--- config.mk ---
export PLATFORM = asap7
export DESIGN_NAME = seq_divider
export DESIGN_NICKNAME = d
export VERILOG_FILES = /design/src/rtl/seq_div_pkg.sv /design/src/rtl/seq_divider_div_step.sv /design/src/rtl/seq_divider.sv
export SDC_FILE = /design/constraint.sdc
export NUM_CORES = 1
export LEC_CHECK = 0
export ABC_AREA = 1
export ABC_CLOCK_PERIOD_IN_PS = 281
export BUFFER_PORTS_ARGS = -buffer_cell BUFx4_ASAP7_75t_R
export CAP_MARGIN = 20
export CORE_ASPECT_RATIO = 0.9
export CORE_UTILIZATION = 40
export CORNER = BC
export DETAILED_ROUTE_END_ITERATION = 10
export PLACE_DENSITY = 0.62
export SETUP_SLACK_MARGIN = 50.0
export SLEW_MARGIN = 20
export SYNTH_ARGS = -nofsm -noshare
export SYNTH_HDL_FRONTEND = slang
export SYNTH_SLANG_ARGS = --single-unit
--- constraint.sdc ---
# times in ps, capacitances in fF
create_clock -name clk -period 281 [get_ports clk]
set_clock_uncertainty 10 [all_clocks]
set_input_delay 28.1 -clock clk [delete_from_list [all_inputs] [get_ports clk]]
set_output_delay 28.1 -clock clk [all_outputs]
set_load 1 [all_outputs]
--- src/rtl/seq_div_pkg.sv ---
// Shared constants and state encoding for the sequential divider.
package seq_div_pkg;

  localparam int unsigned WIDTH_DEFAULT = 16;

  typedef enum logic [1:0] {
    IDLE = 2'd0,
    CALC = 2'd1,
    OVFL = 2'd2
  } state_t;

endpackage

--- src/rtl/seq_divider_div_step.sv ---
// One restoring-division iteration: shift, trial subtract, select, quotient bit.
module div_step #(
  parameter int unsigned W = 16
) (
  input  logic [W-1:0] i_rem,
  input  logic [W-1:0] i_quo,
  input  logic [W-1:0] i_divisor,
  output logic [W-1:0] o_rem,
  output logic [W-1:0] o_quo
);

  logic [W:0] w_trial;
  logic       w_ge;

  // Partial remainder stays below the divisor, so a successful subtract fits W bits.
  always_comb begin
    w_trial = {i_rem, i_quo[W-1]};
    w_ge    = (w_trial >= {1'b0, i_divisor});
    o_rem   = w_ge ? W'(w_trial - {1'b0, i_divisor}) : w_trial[W-1:0];
    o_quo   = {i_quo[W-2:0], w_ge};
  end

endmodule

--- src/rtl/seq_divider.sv ---
// Sequential unsigned restoring divider: 2W-bit dividend by W-bit divisor,
// one quotient bit per clock, with overflow detection before iterating.
module seq_divider
  import seq_div_pkg::*;
#(
  parameter int unsigned WIDTH = WIDTH_DEFAULT
) (
  input  logic                 clk,
  input  logic                 reset,
  input  logic                 start,
  input  logic [2*WIDTH-1:0]   dividend,
  input  logic [WIDTH-1:0]     divisor,
  output logic [WIDTH-1:0]     quotient,
  output logic [WIDTH-1:0]     remainder,
  output logic                 overflow,
  output logic                 ready
);

  localparam int unsigned    CW   = $clog2(WIDTH) + 1;
  localparam logic [CW-1:0]  LAST = CW'(WIDTH - 1);

  state_t            r_state;
  state_t            w_next;
  logic              w_accept;
  logic              w_last;
  logic [WIDTH-1:0]  w_upper;

  logic [WIDTH-1:0]  r_rem;
  logic [WIDTH-1:0]  r_quo;
  logic [WIDTH-1:0]  r_div;
  logic [CW-1:0]     r_count;

  logic [WIDTH-1:0]  r_quotient;
  logic [WIDTH-1:0]  r_remainder;
  logic              r_overflow;

  logic [WIDTH-1:0]  w_step_rem;
  logic [WIDTH-1:0]  w_step_quo;

  assign w_upper   = dividend[2*WIDTH-1:WIDTH];
  assign quotient  = r_quotient;
  assign remainder = r_remainder;
  assign overflow  = r_overflow;

  div_step #(.W(WIDTH)) u_step (
    .i_rem     (r_rem),
    .i_quo     (r_quo),
    .i_divisor (r_div),
    .o_rem     (w_step_rem),
    .o_quo     (w_step_quo)
  );

  // State register.
  always_ff @(posedge clk) begin
    if (reset) r_state <= IDLE;
    else       r_state <= w_next;
  end

  // Next-state decode, handshake and completion strobes.
  always_comb begin
    w_next   = r_state;
    w_accept = 1'b0;
    w_last   = 1'b0;
    ready    = 1'b0;
    unique case (r_state)
      IDLE: begin
        ready = 1'b1;
        if (start) begin
          w_accept = 1'b1;
          // Upper half >= divisor also catches divisor == 0.
          w_next   = (w_upper >= divisor) ? OVFL : CALC;
        end
      end
      CALC: begin
        if (r_count == LAST) begin
          w_last = 1'b1;
          w_next = IDLE;
        end
      end
      OVFL:    w_next = IDLE;
      default: w_next = IDLE;
    endcase
  end

  // Working registers and result registers; results only change on completion.
  always_ff @(posedge clk) begin
    if (reset) begin
      r_rem       <= '0;
      r_quo       <= '0;
      r_div       <= '0;
      r_count     <= '0;
      r_quotient  <= '0;
      r_remainder <= '0;
      r_overflow  <= 1'b0;
    end else begin
      if (w_accept) begin
        r_rem   <= w_upper;
        r_quo   <= dividend[WIDTH-1:0];
        r_div   <= divisor;
        r_count <= '0;
      end
      if (r_state == CALC) begin
        r_rem   <= w_step_rem;
        r_quo   <= w_step_quo;
        r_count <= r_count + 1'b1;
        if (w_last) begin
          r_quotient  <= w_step_quo;
          r_remainder <= w_step_rem;
          r_overflow  <= 1'b0;
        end
      end
      if (r_state == OVFL) begin
        r_quotient  <= '1;
        r_remainder <= '0;
        r_overflow  <= 1'b1;
      end
    end
  end

endmodule

Word-level counts from Yosys, hierarchy flattened:

Cells that the tools add are included.

* logic and storage cells: 47
* input bits: 51
* output and inout bits: 34
* register bits after elaboration: 88

* reductions and logical operators: 8
* magnitude comparators: 2
* $add $sub $neg: 2
* mux-type cells: 22
* equality and inequality tests: 5

Operators by type and width (number)
* 16-bit 2-to-1 mux: 8
* 17-bit by 16-bit greater-or-equal comparator with 1-bit output: 1
* 16-bit greater-or-equal comparator: 1
* 16-bit subtractor: 1
* 5-bit 2-to-1 mux: 2
* 1-bit 2-to-1 mux: 8
* 2-bit 2-to-1 mux: 3
* 2-bit AND reduction: 3
* 2-bit nonzero test: 3
* 5-bit by 1-bit adder with 5-bit output (second input constant): 1
* 5-bit by 4-bit equality test with 1-bit output (second input constant): 1
* 2-bit inequality test (second input constant): 2
* 2-bit case mux with 2 select lines: 1
* 2-bit by 1-bit equality test with 1-bit output (second input constant): 1
* 2-bit equality test (second input constant): 1
* 2-bit zero test: 1
* 2-bit OR reduction: 1

Logic depth before layout (Yosys ltp):

Gate-level depths: netlist of the first run.

* word-level depth: 6
* gate-level depth with buffers: 13
* depth with buffers taken out: 13

Cells and area by module:

Synthesis of the first run repeated with hierarchy kept, for this count alone.

* cell total of the unflattened synthesis: 805
* area total of the unflattened synthesis: 92.218 sq um

By module, submodules not included
* seq_divider: times used 1, area each 64.473 sq um, sequential area each 25.661 sq um, cells each 535
* div_step: times used 1, area each 27.746 sq um, sequential area each 0.000 sq um, cells each 270

Worst setup path before layout of the first run:

Ideal clock, no wire load.

* kind: reg-to-reg
* start point: register r_div[6]
* end point: register r_remainder[0], in the netlist remainder[0]
* stages on the path, launching flop included: 11
* clock period less this slack: 265.3 ps
* slack: 15.7 ps
* data required time: 256.2 ps
* path buffers: 0
* setup time: 14.8 ps
* arrival time: 240.4 ps
* cells stage by stage: DFFHQNx1 > XOR2x2 > NOR2x1 > NAND2x2 > INVx1 > AOI21x1 > OAI21x1 > NOR2x2 > AOI21x1 > NOR2x1 > AOI21x1

* longest elaborated chain between the ends: 2

RTL lines
* from (decl): RTL line seq_divider.sv:30 `logic [WIDTH-1:0] r_div;`
* from (signal assigned): RTL line seq_divider.sv:99 `r_div <= divisor;`
* 17-bit by 16-bit greater-or-equal comparator with 1-bit output: RTL line seq_divider_div_step.sv:18 `w_ge = (w_trial >= {1'b0, i_divisor});`
* 16-bit 2-to-1 mux: RTL line seq_divider_div_step.sv:19 `o_rem = w_ge ? W'(w_trial - {1'b0, i_divisor}) : w_trial[W-1:0];`
* to (signal assigned): RTL line seq_divider.sv:108 `r_remainder <= w_step_rem;`
* to (decl): RTL line seq_divider.sv:34 `logic [WIDTH-1:0] r_remainder;`

No other way between the ends.
A chain may end at the register's enable or synchronous reset.

Worst setup path in the final report of the first run:

* start point: register r_rem[13]
* end point: register r_rem[6]

* longest elaborated chain between the ends: 3

RTL lines
* from (decl): RTL line seq_divider.sv:28 `logic [WIDTH-1:0] r_rem;`
* from (signal assigned): RTL line seq_divider.sv:97 `r_rem <= w_upper;`
* from (signal assigned): RTL line seq_divider.sv:103 `r_rem <= w_step_rem;`
* 17-bit by 16-bit greater-or-equal comparator with 1-bit output: RTL line seq_divider_div_step.sv:18
* 16-bit 2-to-1 mux: RTL line seq_divider_div_step.sv:19
* 16-bit 2-to-1 mux: RTL line seq_divider.sv:102 `if (r_state == CALC) begin`

No other way between the ends.

==> results of run 1 <==
cell families after synthesis:
logic type      Yosys count  share of synthesized area [%]
simple gates            205                          21.80
xor+xnor                 31                          5.474
buf+inv                 176                          9.888
flops                    88                          28.25
fa+ha+maj                 6                         0.9470
compound gates          273                          33.64
power by group:
| part | switching, µW | leakage [µW] | internal, µW |
|---|---|---|---|
| Combinational | 597 | 0.0623 | 473 |
| Sequential | 23.4 | 0.0145 | 522 |
| Clock | 190 | 0.00141 | 130 |
| Total | 810 | 0.0781 | 1130 |
cells in the final DEF (no fill, tap or decap), types with 18 or more instances in the layout:
master    netlist  routed
AO21x1         51      51
BUFx4           0      93
AND2x2         32      32
XOR2x2         24      24
NOR2x1         63      53
INVx1         138     129
OAI21x1        54      54
BUFx3           4      89
BUFx2          26      56
NOR2x2          7      18
NAND2x1        61      51
OA21x2         43      43
AOI21x1        84      84
DFFHQNx1       88      85
through the flow:
stage	instances	util, %	power, µW
2_1_floorplan	779	-	1311
3_3_place_gp	965	46.26	1447
3_5_place_dp	965	46.26	1447
4_1_cts	1080	51.35	1878
5_1_grt	1104	52.73	1995
6_report	1104	52.73	1935
timing repair:
action / 4_1_cts / 5_1_grt
setup endpoints to repair: 34 / 36
hold buffers: 53 / 3
pin swaps: 38 / 23
endpoints found under the hold margin: 39 / 3
gates cloned: 3 / 1
setup buffers: 43 / 20
resized for setup: 32 / 18
worst min-delay path, stage by stage:
cell	delay, ps
BUFx4	16
AO221x1	17
AND2x2	14
routing by layer:
layer  share of wire (%)  GRT usage [%]
M6                     0              0
M7                     0              0
M2                    42          22.48
M3                    48          18.50
M5                   2.3          1.819
M4                   8.2          2.224
registers in the layout (all words and copies together) (netlist names):
| register | flops |
|---|---|
| overflow | 1 |
| quotient | 16 |
| r_count | 5 |
| r_div | 16 |
| r_quo | 16 |
| r_rem | 16 |
| r_state | 2 |
| remainder | 16 |
layout make-up:
cell class,count,area share (%)
clock inverter,4,0.5352
tap,104,2.589
inverter,144,5.663
timing repair inverter,1,0.07468
sequential,88,21.94
timing repair buffer,235,18.20
clock buffer,12,1.182
multi-input combinational,516,49.81
how the worst min path moves through the flow:
| stage | cells after the start | slack (ps) | endpoint |
|---|---|---|---|
| floorplan | 2 | 23 | r_rem[0]$_SDFFE_PP0P_ |
| global placement | 1 | 31 | r_count[3]$_SDFFE_PP0P_ |
| detailed placement | 1 | 31 | r_count[3]$_SDFFE_PP0P_ |
| CTS | 3 | 0.1 | r_quo[11]$_SDFFE_PP0P_ |
| global route | 3 | 0.2 | r_quo[12]$_SDFFE_PP0P_ |
| finish | 3 | 2 | r_quo[12]$_SDFFE_PP0P_ |
==> reports/results.ini, run 1 <==
[power_and_ir_drop]
p_leak_uw=0.07813
p_per_area_nw_per_um2=16520
peakVddDrop_mv=4.273

[yosys]
yosysWarnings=1
synth_common_cells=138 x INVx1, 88 x DFFHQNx1, 84 x AOI21x1
async_flop_share_pct=0
synth-seq-cells=88
synthCells=779
syn_area_um2=90.83
ys_dominant_reg_cell=DFFHQNx1
avgSynthCellArea_um2=0.1166
synth_fp_nets=831
synth_cell_types=35
ys_top_cells_by_area=DFFHQNx1 28%, AOI21x1 11%, OAI21x1 6.9%
synth_area_leader_cell=DFFHQNx1
synth_top_area_share_pct=28.25
ys_seq_area_share_pct=28.25
yosys.cell_count.top_type=INVx1

[finish]
ff_latch_area_um2=25.70
multi_input_area_um2=58.35
n_antenna_cell=0
stdcell_area_um2=117.1
fin_nets=1047
fillers=1205
syn2layout_area_growth_pct=28.96
drive_gt1_share_pct=43.30

[detailed_routing]
drt-m2-wl_um=917
wl_mm=2.199
vias_per_cell=6.776
ant_nets=0
drc=0
dr_wl_m4_um=180
wl_per_cell_um=1.992
routed-via-count=7481
drt_pre_antenna_iters=4
dr_wl_m3_mm=1.051
dr.first_iter.drc_count=100

[sta]
setup_tns_ps=0
slew_headroom_pct=59.83
finalSetupViolCount=0
fmax_mhz=4165
slew_viol_final=0
period_minus_slack_ps=240.1
holdWs_ps=2.286
hold_violations=0
rsz0062_at_grt=true
max_slew.worst_pin.slew_ps=128.5
layout_setup_ws_ps=40.90
fin_crit_sh_pct=85.45

[setup_path]
timing.rr.end=r_rem[6]$_SDFFE_PP0P_
cp-start-kind=flip-flop
path_max_fanout=6
timing.rr.start=r_rem[13]$_SDFFE_PP0P_
path_cells=XOR2x2 -> NOR2x2 -> NAND2x2 -> NOR2x2 -> NAND3x2 -> BUFx6f -> NAND3x2 -> NAND2x2 -> OAI21x1 -> AOI21x1
cp.required_ps=309
crit_path_start=r_rem[13]$_SDFFE_PP0P_
cp_top_family=simple AND/OR/NAND/NOR gates
path_class=flip-flop to flip-flop
arrival_ps=269
r2r_cells=10
critical_path_buf_inv_count=1
crit_path_end_kind=flip-flop
crit_end=r_rem[6]$_SDFFE_PP0P_
worst-path-stages=10
r2r_setup_slack_ps=41
critical_path.slowest_cell=DFFHQNx1
critical-path-max-stage-delay_ps=45

[die]
start_util_pct=40.89
die_w_um=17.88
die_y_um=16.30
io_pins=85
num_rows=52
core_um2=222.1
fp.dieArea_um2=291.4

[cts]
root_buffer=BUFx4
clk_pin_slew_worst_paths_ps=22
cts.sinks=88
tritoncts=built
numCtsBuffers=9
cts_max_level=3
clock_latency_ps=51
clock_path_buffers=2

[placement]
port_buffers=84
pre_cts_slack_ps=8.912
place_congestion=0.5839
dp_hpwl_mm=1.656
dpl-instance-area_um2=102.8

[global_route]
grt_overflow=0
grt_max_degree=34
grt_pass1_vias=6952
grt_pass1_wl_mm=3.475
grt_use_total_pct=9.291

[outcome]
status=finished, final reports clean

[min_path]
worstHoldStart=dividend[12]
holdCritPathClass=input pin to flip-flop

[flow_run]
maxCapViolations=0

Power figures use the tool's default switching activity.
==> inputs of run 2 (changes only) <==
CORE_UTILIZATION = 59   (was 40)
PLACE_DENSITY = 0.84   (was 0.62)
==> reports/results.ini, run 2 (synthesized netlist as in run 1, its figures left out) <==
[outcome]
status=finished, final reports clean

[global_route]
grt_max_degree=31  ; -8.8%
grt_pass1_vias=7057  ; +1.5%
grt_pass1_wl_mm=3.430  ; -1.3%
grt_overflow=0  ; unchanged
grt_use_total_pct=12.74  ; +3.4 points

[sta]
rsz0062_at_grt=true
setup_tns_ps=0  ; unchanged
slew_headroom_pct=59.17  ; -0.66 points
slew_viol_final=0  ; unchanged
layout_setup_ws_ps=38.36  ; -2.538 ps
hold_violations=0  ; unchanged
finalSetupViolCount=0  ; unchanged
max_slew.worst_pin.slew_ps=130.7  ; +2.113 ps
fin_crit_sh_pct=86.35  ; +0.90 points
fmax_mhz=4121  ; -1.0%
period_minus_slack_ps=242.6  ; +2.538 ps

[detailed_routing]
vias_per_cell=7.029  ; +3.7%
drc=0  ; unchanged
dr.first_iter.drc_count=155  ; +55%
wl_per_cell_um=2.070  ; +3.9%
routed-via-count=7514  ; +0.44%
wl_mm=2.213  ; +0.64%
ant_nets=0  ; unchanged
drt_pre_antenna_iters=4  ; unchanged

[die]
num_rows=43  ; -17%
die_w_um=15.08  ; -16%
fp.dieArea_um2=207.7  ; -29%
io_pins=85  ; unchanged
core_um2=151.1  ; -32%
start_util_pct=60.12  ; +19 points
die_y_um=13.77  ; -15%

[setup_path]
cp.required_ps=309  ; about the same
arrival_ps=270  ; +2 ps
path_max_fanout=8  ; +2
path_class=flip-flop to flip-flop
cp-start-kind=flip-flop
crit_path_end_kind=flip-flop

[finish]
utilization_pct=77.00  ; +24 points
fillers=626  ; -48%
fin_nets=1030  ; -1.6%
drive_gt1_share_pct=42.01  ; -1.3 points
final_cell_mix=127 x INVx1, 94 x BUFx4, 84 x AOI21x1, 84 x DFFHQNx1, 63 x BUFx3
ff_latch_area_um2=25.72  ; about the same
syn2layout_area_growth_pct=28.09
layout_commonest_cell=INVx1
n_antenna_cell=0  ; unchanged
instances_no_fill=1069  ; -3.2%
multi_input_area_um2=58.38  ; about the same

[placement]
pre_cts_slack_ps=19.75  ; +10.83 ps
dp_hpwl_mm=1.560  ; -5.8%
dp_cells=942  ; -2.4%
port_buffers=84  ; unchanged
place_congestion=0.5892  ; +0.91%

[cts]
tritoncts=built
numCtsBuffers=9  ; unchanged
cts_max_level=3  ; unchanged
clk_pin_slew_worst_paths_ps=24  ; +3 ps
clock_path_buffers=2  ; unchanged
root_buffer=BUFx4
cts.sinks=88  ; unchanged
clock_latency_ps=51  ; about the same

[flow_run]
maxCapViolations=0  ; unchanged

[power_and_ir_drop]
peakVddDrop_mv=6.625  ; +55%
p_per_area_nw_per_um2=16730  ; +1.3%
p_leak_uw=0.07730  ; -1.1%

[min_path]
holdCritPathClass=input pin to flip-flop

## run 2: cell count changes in the layout (fill, tap and decap cells not counted), moves of 4 or more
cell,change
AND3x2,-4
AND3x4,+4
BUFx2,+4
BUFx3,-26
NAND2x1,+5
NAND2x2,-5
## run 2: area by class of cell
class,count,area share (%)
Multi-Input combinational cell,516,50.18
Sequential cell,88,22.11
Timing Repair Buffer,219,17.36
Inverter,144,5.689
Tap cell,86,2.155
Clock inverter,6,1.353
Clock buffer,10,1.165
## run 2: worst max-delay path, cell delays in order, from the launching register on
cell and delay [ps]:
DFFHQNx1 42, BUFx3 15, XOR2x2 27, NOR2x2 13
NAND2x2 19, NOR2x2 13, NAND3x2 19, BUFx6f 23
NAND3x1 10, NAND2x1 13, OAI21x1 9, AOI21x1 11
## run 2: power breakdown
part           switching, µW  leakage [µW]  internal, µW
clock                    211       0.00180           149
sequential              24.9        0.0145           522
combinational            586        0.0610           454
total                    822        0.0773          1120
## run 2: worst paths after layout
path	from	cells past startpoint	slack (ps)	to
worst max register to register	r_rem[7]$_SDFFE_PP0P_	11	38	r_rem[4]$_SDFFE_PP0P_
worst max-delay path	r_rem[7]$_SDFFE_PP0P_	11	38	r_rem[4]$_SDFFE_PP0P_
worst min-delay path	dividend[13]	3	2	r_quo[13]$_SDFFE_PP0P_
worst min register to register	r_count[3]$_SDFFE_PP0P_	1	33	r_count[3]$_SDFFE_PP0P_
## run 2: through the flow
step	power (µW)	instance area [µm²]	hold WS, ps
finish	1947	116.3	2.155
detailed placement	1439	101.9	31.75
global placement	1428	101.9	30.49
floorplan	1311	91.05	22.74
global route	1993	116.3	0.4552
CTS	1875	113.2	0.03832
## run 2: what timing repair did
action / in CTS / in global routing
gates cloned: 3 / 0
setup buffers: 27 / 21
gates resized for setup: 30 / 21
setup endpoints to repair: 41 / 41
hold buffers: 56 / 4
pin swaps: 23 / 27
hold endpoints to repair: 40 / 4
## run 2: layer usage
metal	share of wire, %	wire length, µm	track usage, %
M3	51	1119	26.43
M5	3.2	70	3.264
M4	12	268	3.368
M2	34	754	28.70
M7	0	0	0
M6	0	0	0
==> inputs of run 3 (changes only) <==
ABC_CLOCK_PERIOD_IN_PS = 204   (was 281)
CORE_UTILIZATION = 54   (was 59)
PLACE_DENSITY = 0.81   (was 0.84)
clock period = 204 ps   (was 281 ps; I/O delays follow)
==> reports/results.ini, run 3 (synthesized netlist as in run 1, its figures left out) <==
[detailed_routing]
dr.first_iter.drc_count=99  ; -36%
drt_pre_antenna_iters=4  ; unchanged
vias_per_cell=7.003  ; -0.37%
ant_nets=0  ; unchanged
routed-via-count=8432  ; +12%
drc=0  ; unchanged
wl_per_cell_um=2.282  ; +10%
wl_mm=2.747  ; +24%

[finish]
fillers=661  ; +5.6%
fin_nets=1162  ; +13%
drive_gt1_share_pct=48.65  ; +6.6 points
syn2layout_area_growth_pct=43.87
n_antenna_cell=0  ; unchanged
layout_commonest_cell=BUFx3
final_cell_mix=146 x BUFx3, 131 x INVx1, 91 x BUFx4, 87 x DFFHQNx1, 84 x AOI21x1

[cts]
numCtsBuffers=9  ; unchanged
clock_path_buffers=2  ; unchanged
cts_max_level=3  ; unchanged
clk_pin_slew_worst_paths_ps=23  ; about the same
root_buffer=BUFx4
clock_latency_ps=51  ; about the same
cts.sinks=88  ; unchanged
tritoncts=built

[power_and_ir_drop]
p_per_area_nw_per_um2=21910  ; +31%
power.share.clock_pct=14.6  ; -3.9 points
p_leak_uw=0.09389  ; +21%
combPwrFrac_pct=59.1  ; +5.7 points
intPower_uw=1688  ; +50%
switching_share_pct=41.04  ; -1.2 points
switchingPower_uw=1175  ; +43%
pwr-share-seq_pct=26.2  ; -1.9 points
peakVddDrop_mv=8.432  ; +27%

[die]
num_rows=45  ; +4.7%
io_pins=85  ; unchanged
core_um2=165.3  ; +9.4%
die_y_um=14.30  ; +3.9%
fp.dieArea_um2=224.2  ; +7.9%
die_w_um=15.67  ; +3.9%
start_util_pct=54.94  ; -5.2 points

[setup_path]
r2r_cells=11  ; unchanged
r2r_setup_slack_ps=-40  ; -79 ps
crit_path_end_kind=flip-flop
arrival_ps=272  ; +2 ps
crit_path_start=r_div[8]$_SDFFE_PP0P_
timing.rr.end=r_rem[6]$_SDFFE_PP0P_
timing.rr.start=r_div[8]$_SDFFE_PP0P_
cp-start-kind=flip-flop
cp.required_ps=232  ; -77 ps
crit_end=r_rem[6]$_SDFFE_PP0P_
path_max_fanout=8  ; unchanged
path_class=flip-flop to flip-flop

[placement]
place_congestion=0.5884  ; -0.14%
dp_hpwl_mm=1.676  ; +7.5%
port_buffers=84  ; unchanged

[global_route]
grt_pass1_vias=7769  ; +10%
grt_pass1_wl_mm=3.930  ; +15%
grt_max_degree=19  ; -39%
grt_use_total_pct=13.78  ; +1.0 points
grt_overflow=0  ; unchanged

[sta]
fmax_mhz=4093  ; -0.70%
layout_setup_ws_ps=-40.35  ; -78.71 ps
slew_headroom_pct=78.13  ; +19 points
slew_viol_final=0  ; unchanged
hold_violations=0  ; unchanged
fin_crit_sh_pct=119.8  ; +33 points
period_minus_slack_ps=244.3  ; +1.709 ps
setup_tns_ps=-1113  ; -1113 ps
finalSetupViolCount=34  ; +34
max_slew.worst_pin.slew_ps=69.98  ; -60.69 ps
holdWs_ps=2.258  ; +0.1029 ps
rsz0062_at_grt=true

[min_path]
holdCritPathClass=input pin to flip-flop

[flow_run]
maxCapViolations=0  ; unchanged

[outcome]
status=finished, violations left
violations=negative setup slack

[run 3: cell types whose count changed in the layout (fill, tap and decap cells not counted), moves of 3 or more]
cell and change:
BUFx3 +83, INVx2 -9, BUFx12f +7, DFFHQNx1 +3, BUFx4 -3, AO22x1 -8, INVx3 +4, AND2x2 -9
AND2x4 +9, BUFx2 +7, DFFHQNx2 -3, AO22x2 +8, BUFx6f +36, INVx1 +4
[run 3: timing repair]
item	CTS	global route
cloned	14	3
hold endpoints to repair	50	0
pin swaps	32	25
setup buffers	22	13
setup endpoints to repair	88	91
hold buffers	67	0
gates resized for setup	106	31
[run 3: worst min-delay path by stage]
stage | startpoint | to | slack [ps] | cells past startpoint
after floorplan | dividend[16] | r_rem[0]$_SDFFE_PP0P_ | 15 | 2
after global placement | r_count[3]$_SDFFE_PP0P_ | r_count[3]$_SDFFE_PP0P_ | 31 | 1
after detailed placement | r_count[3]$_SDFFE_PP0P_ | r_count[3]$_SDFFE_PP0P_ | 32 | 1
after CTS | divisor[15] | r_div[15]$_SDFFE_PP0P_ | 1 | 5
after global routing | divisor[14] | r_div[14]$_SDFFE_PP0P_ | 1 | 4
final | divisor[15] | r_div[15]$_SDFFE_PP0P_ | 2 | 5
[run 3: final cells by class]
type / count / area [µm²] / area share (%)
well taps: 90 / 2.624 / 2.008
repair buffers: 349 / 34.66 / 26.52
clock buffers: 10 / 1.152 / 0.8814
flip-flops and latches: 88 / 25.68 / 19.65
multi-input cells: 516 / 58.86 / 45.04
repair inverters: 2 / 0.1750 / 0.1339
inverters: 144 / 6.853 / 5.244
clock inverters: 5 / 0.6853 / 0.5244
[run 3: power groups by stage]
stage          registers [µW]  logic [µW]  clock network (µW)
6_report                  751        1690                 419
5_1_grt                   753        1740                 429
2_1_floorplan             782        1050                   0
3_3_place_gp              773        1450                   0
4_1_cts                   749        1600                 407
3_5_place_dp              774        1470                   0
[run 3: metrics by stage]
stage	worst slack [ps]	cells	instance area [µm²]	power [µW]	utilization (%)
after global placement	-30.63	1070	113.8	2227	68.85
final	-40.35	1204	130.7	2863	79.04
after floorplan	-57.31	779	92.63	1833	-
after detailed placement	-32.30	1070	113.8	2240	68.85
after global routing	-42.62	1204	130.7	2923	79.04
after CTS	-27.87	1188	127.4	2752	77.05
[run 3: critical path, stage by stage (launching register included)]
cell and delay, ps:
DFFHQNx1 44, BUFx3 20, XNOR2x2 24, NAND2x1 8, OAI21x1 14, AOI21x1 11, OAI21x1 19, BUFx3 25
OAI21x1 11, NAND2x1 18, OAI21x1 11, AOI21x1 10
[run 3: layer usage]
layer  up-vias  wire, µm  GRT usage, %
M7           -         0             0
M1        3201         -             -
M6           0         0             0
M2        4435       916         32.05
M4         102       344         2.802
M3         694      1396         28.45
M5           0        90         3.223
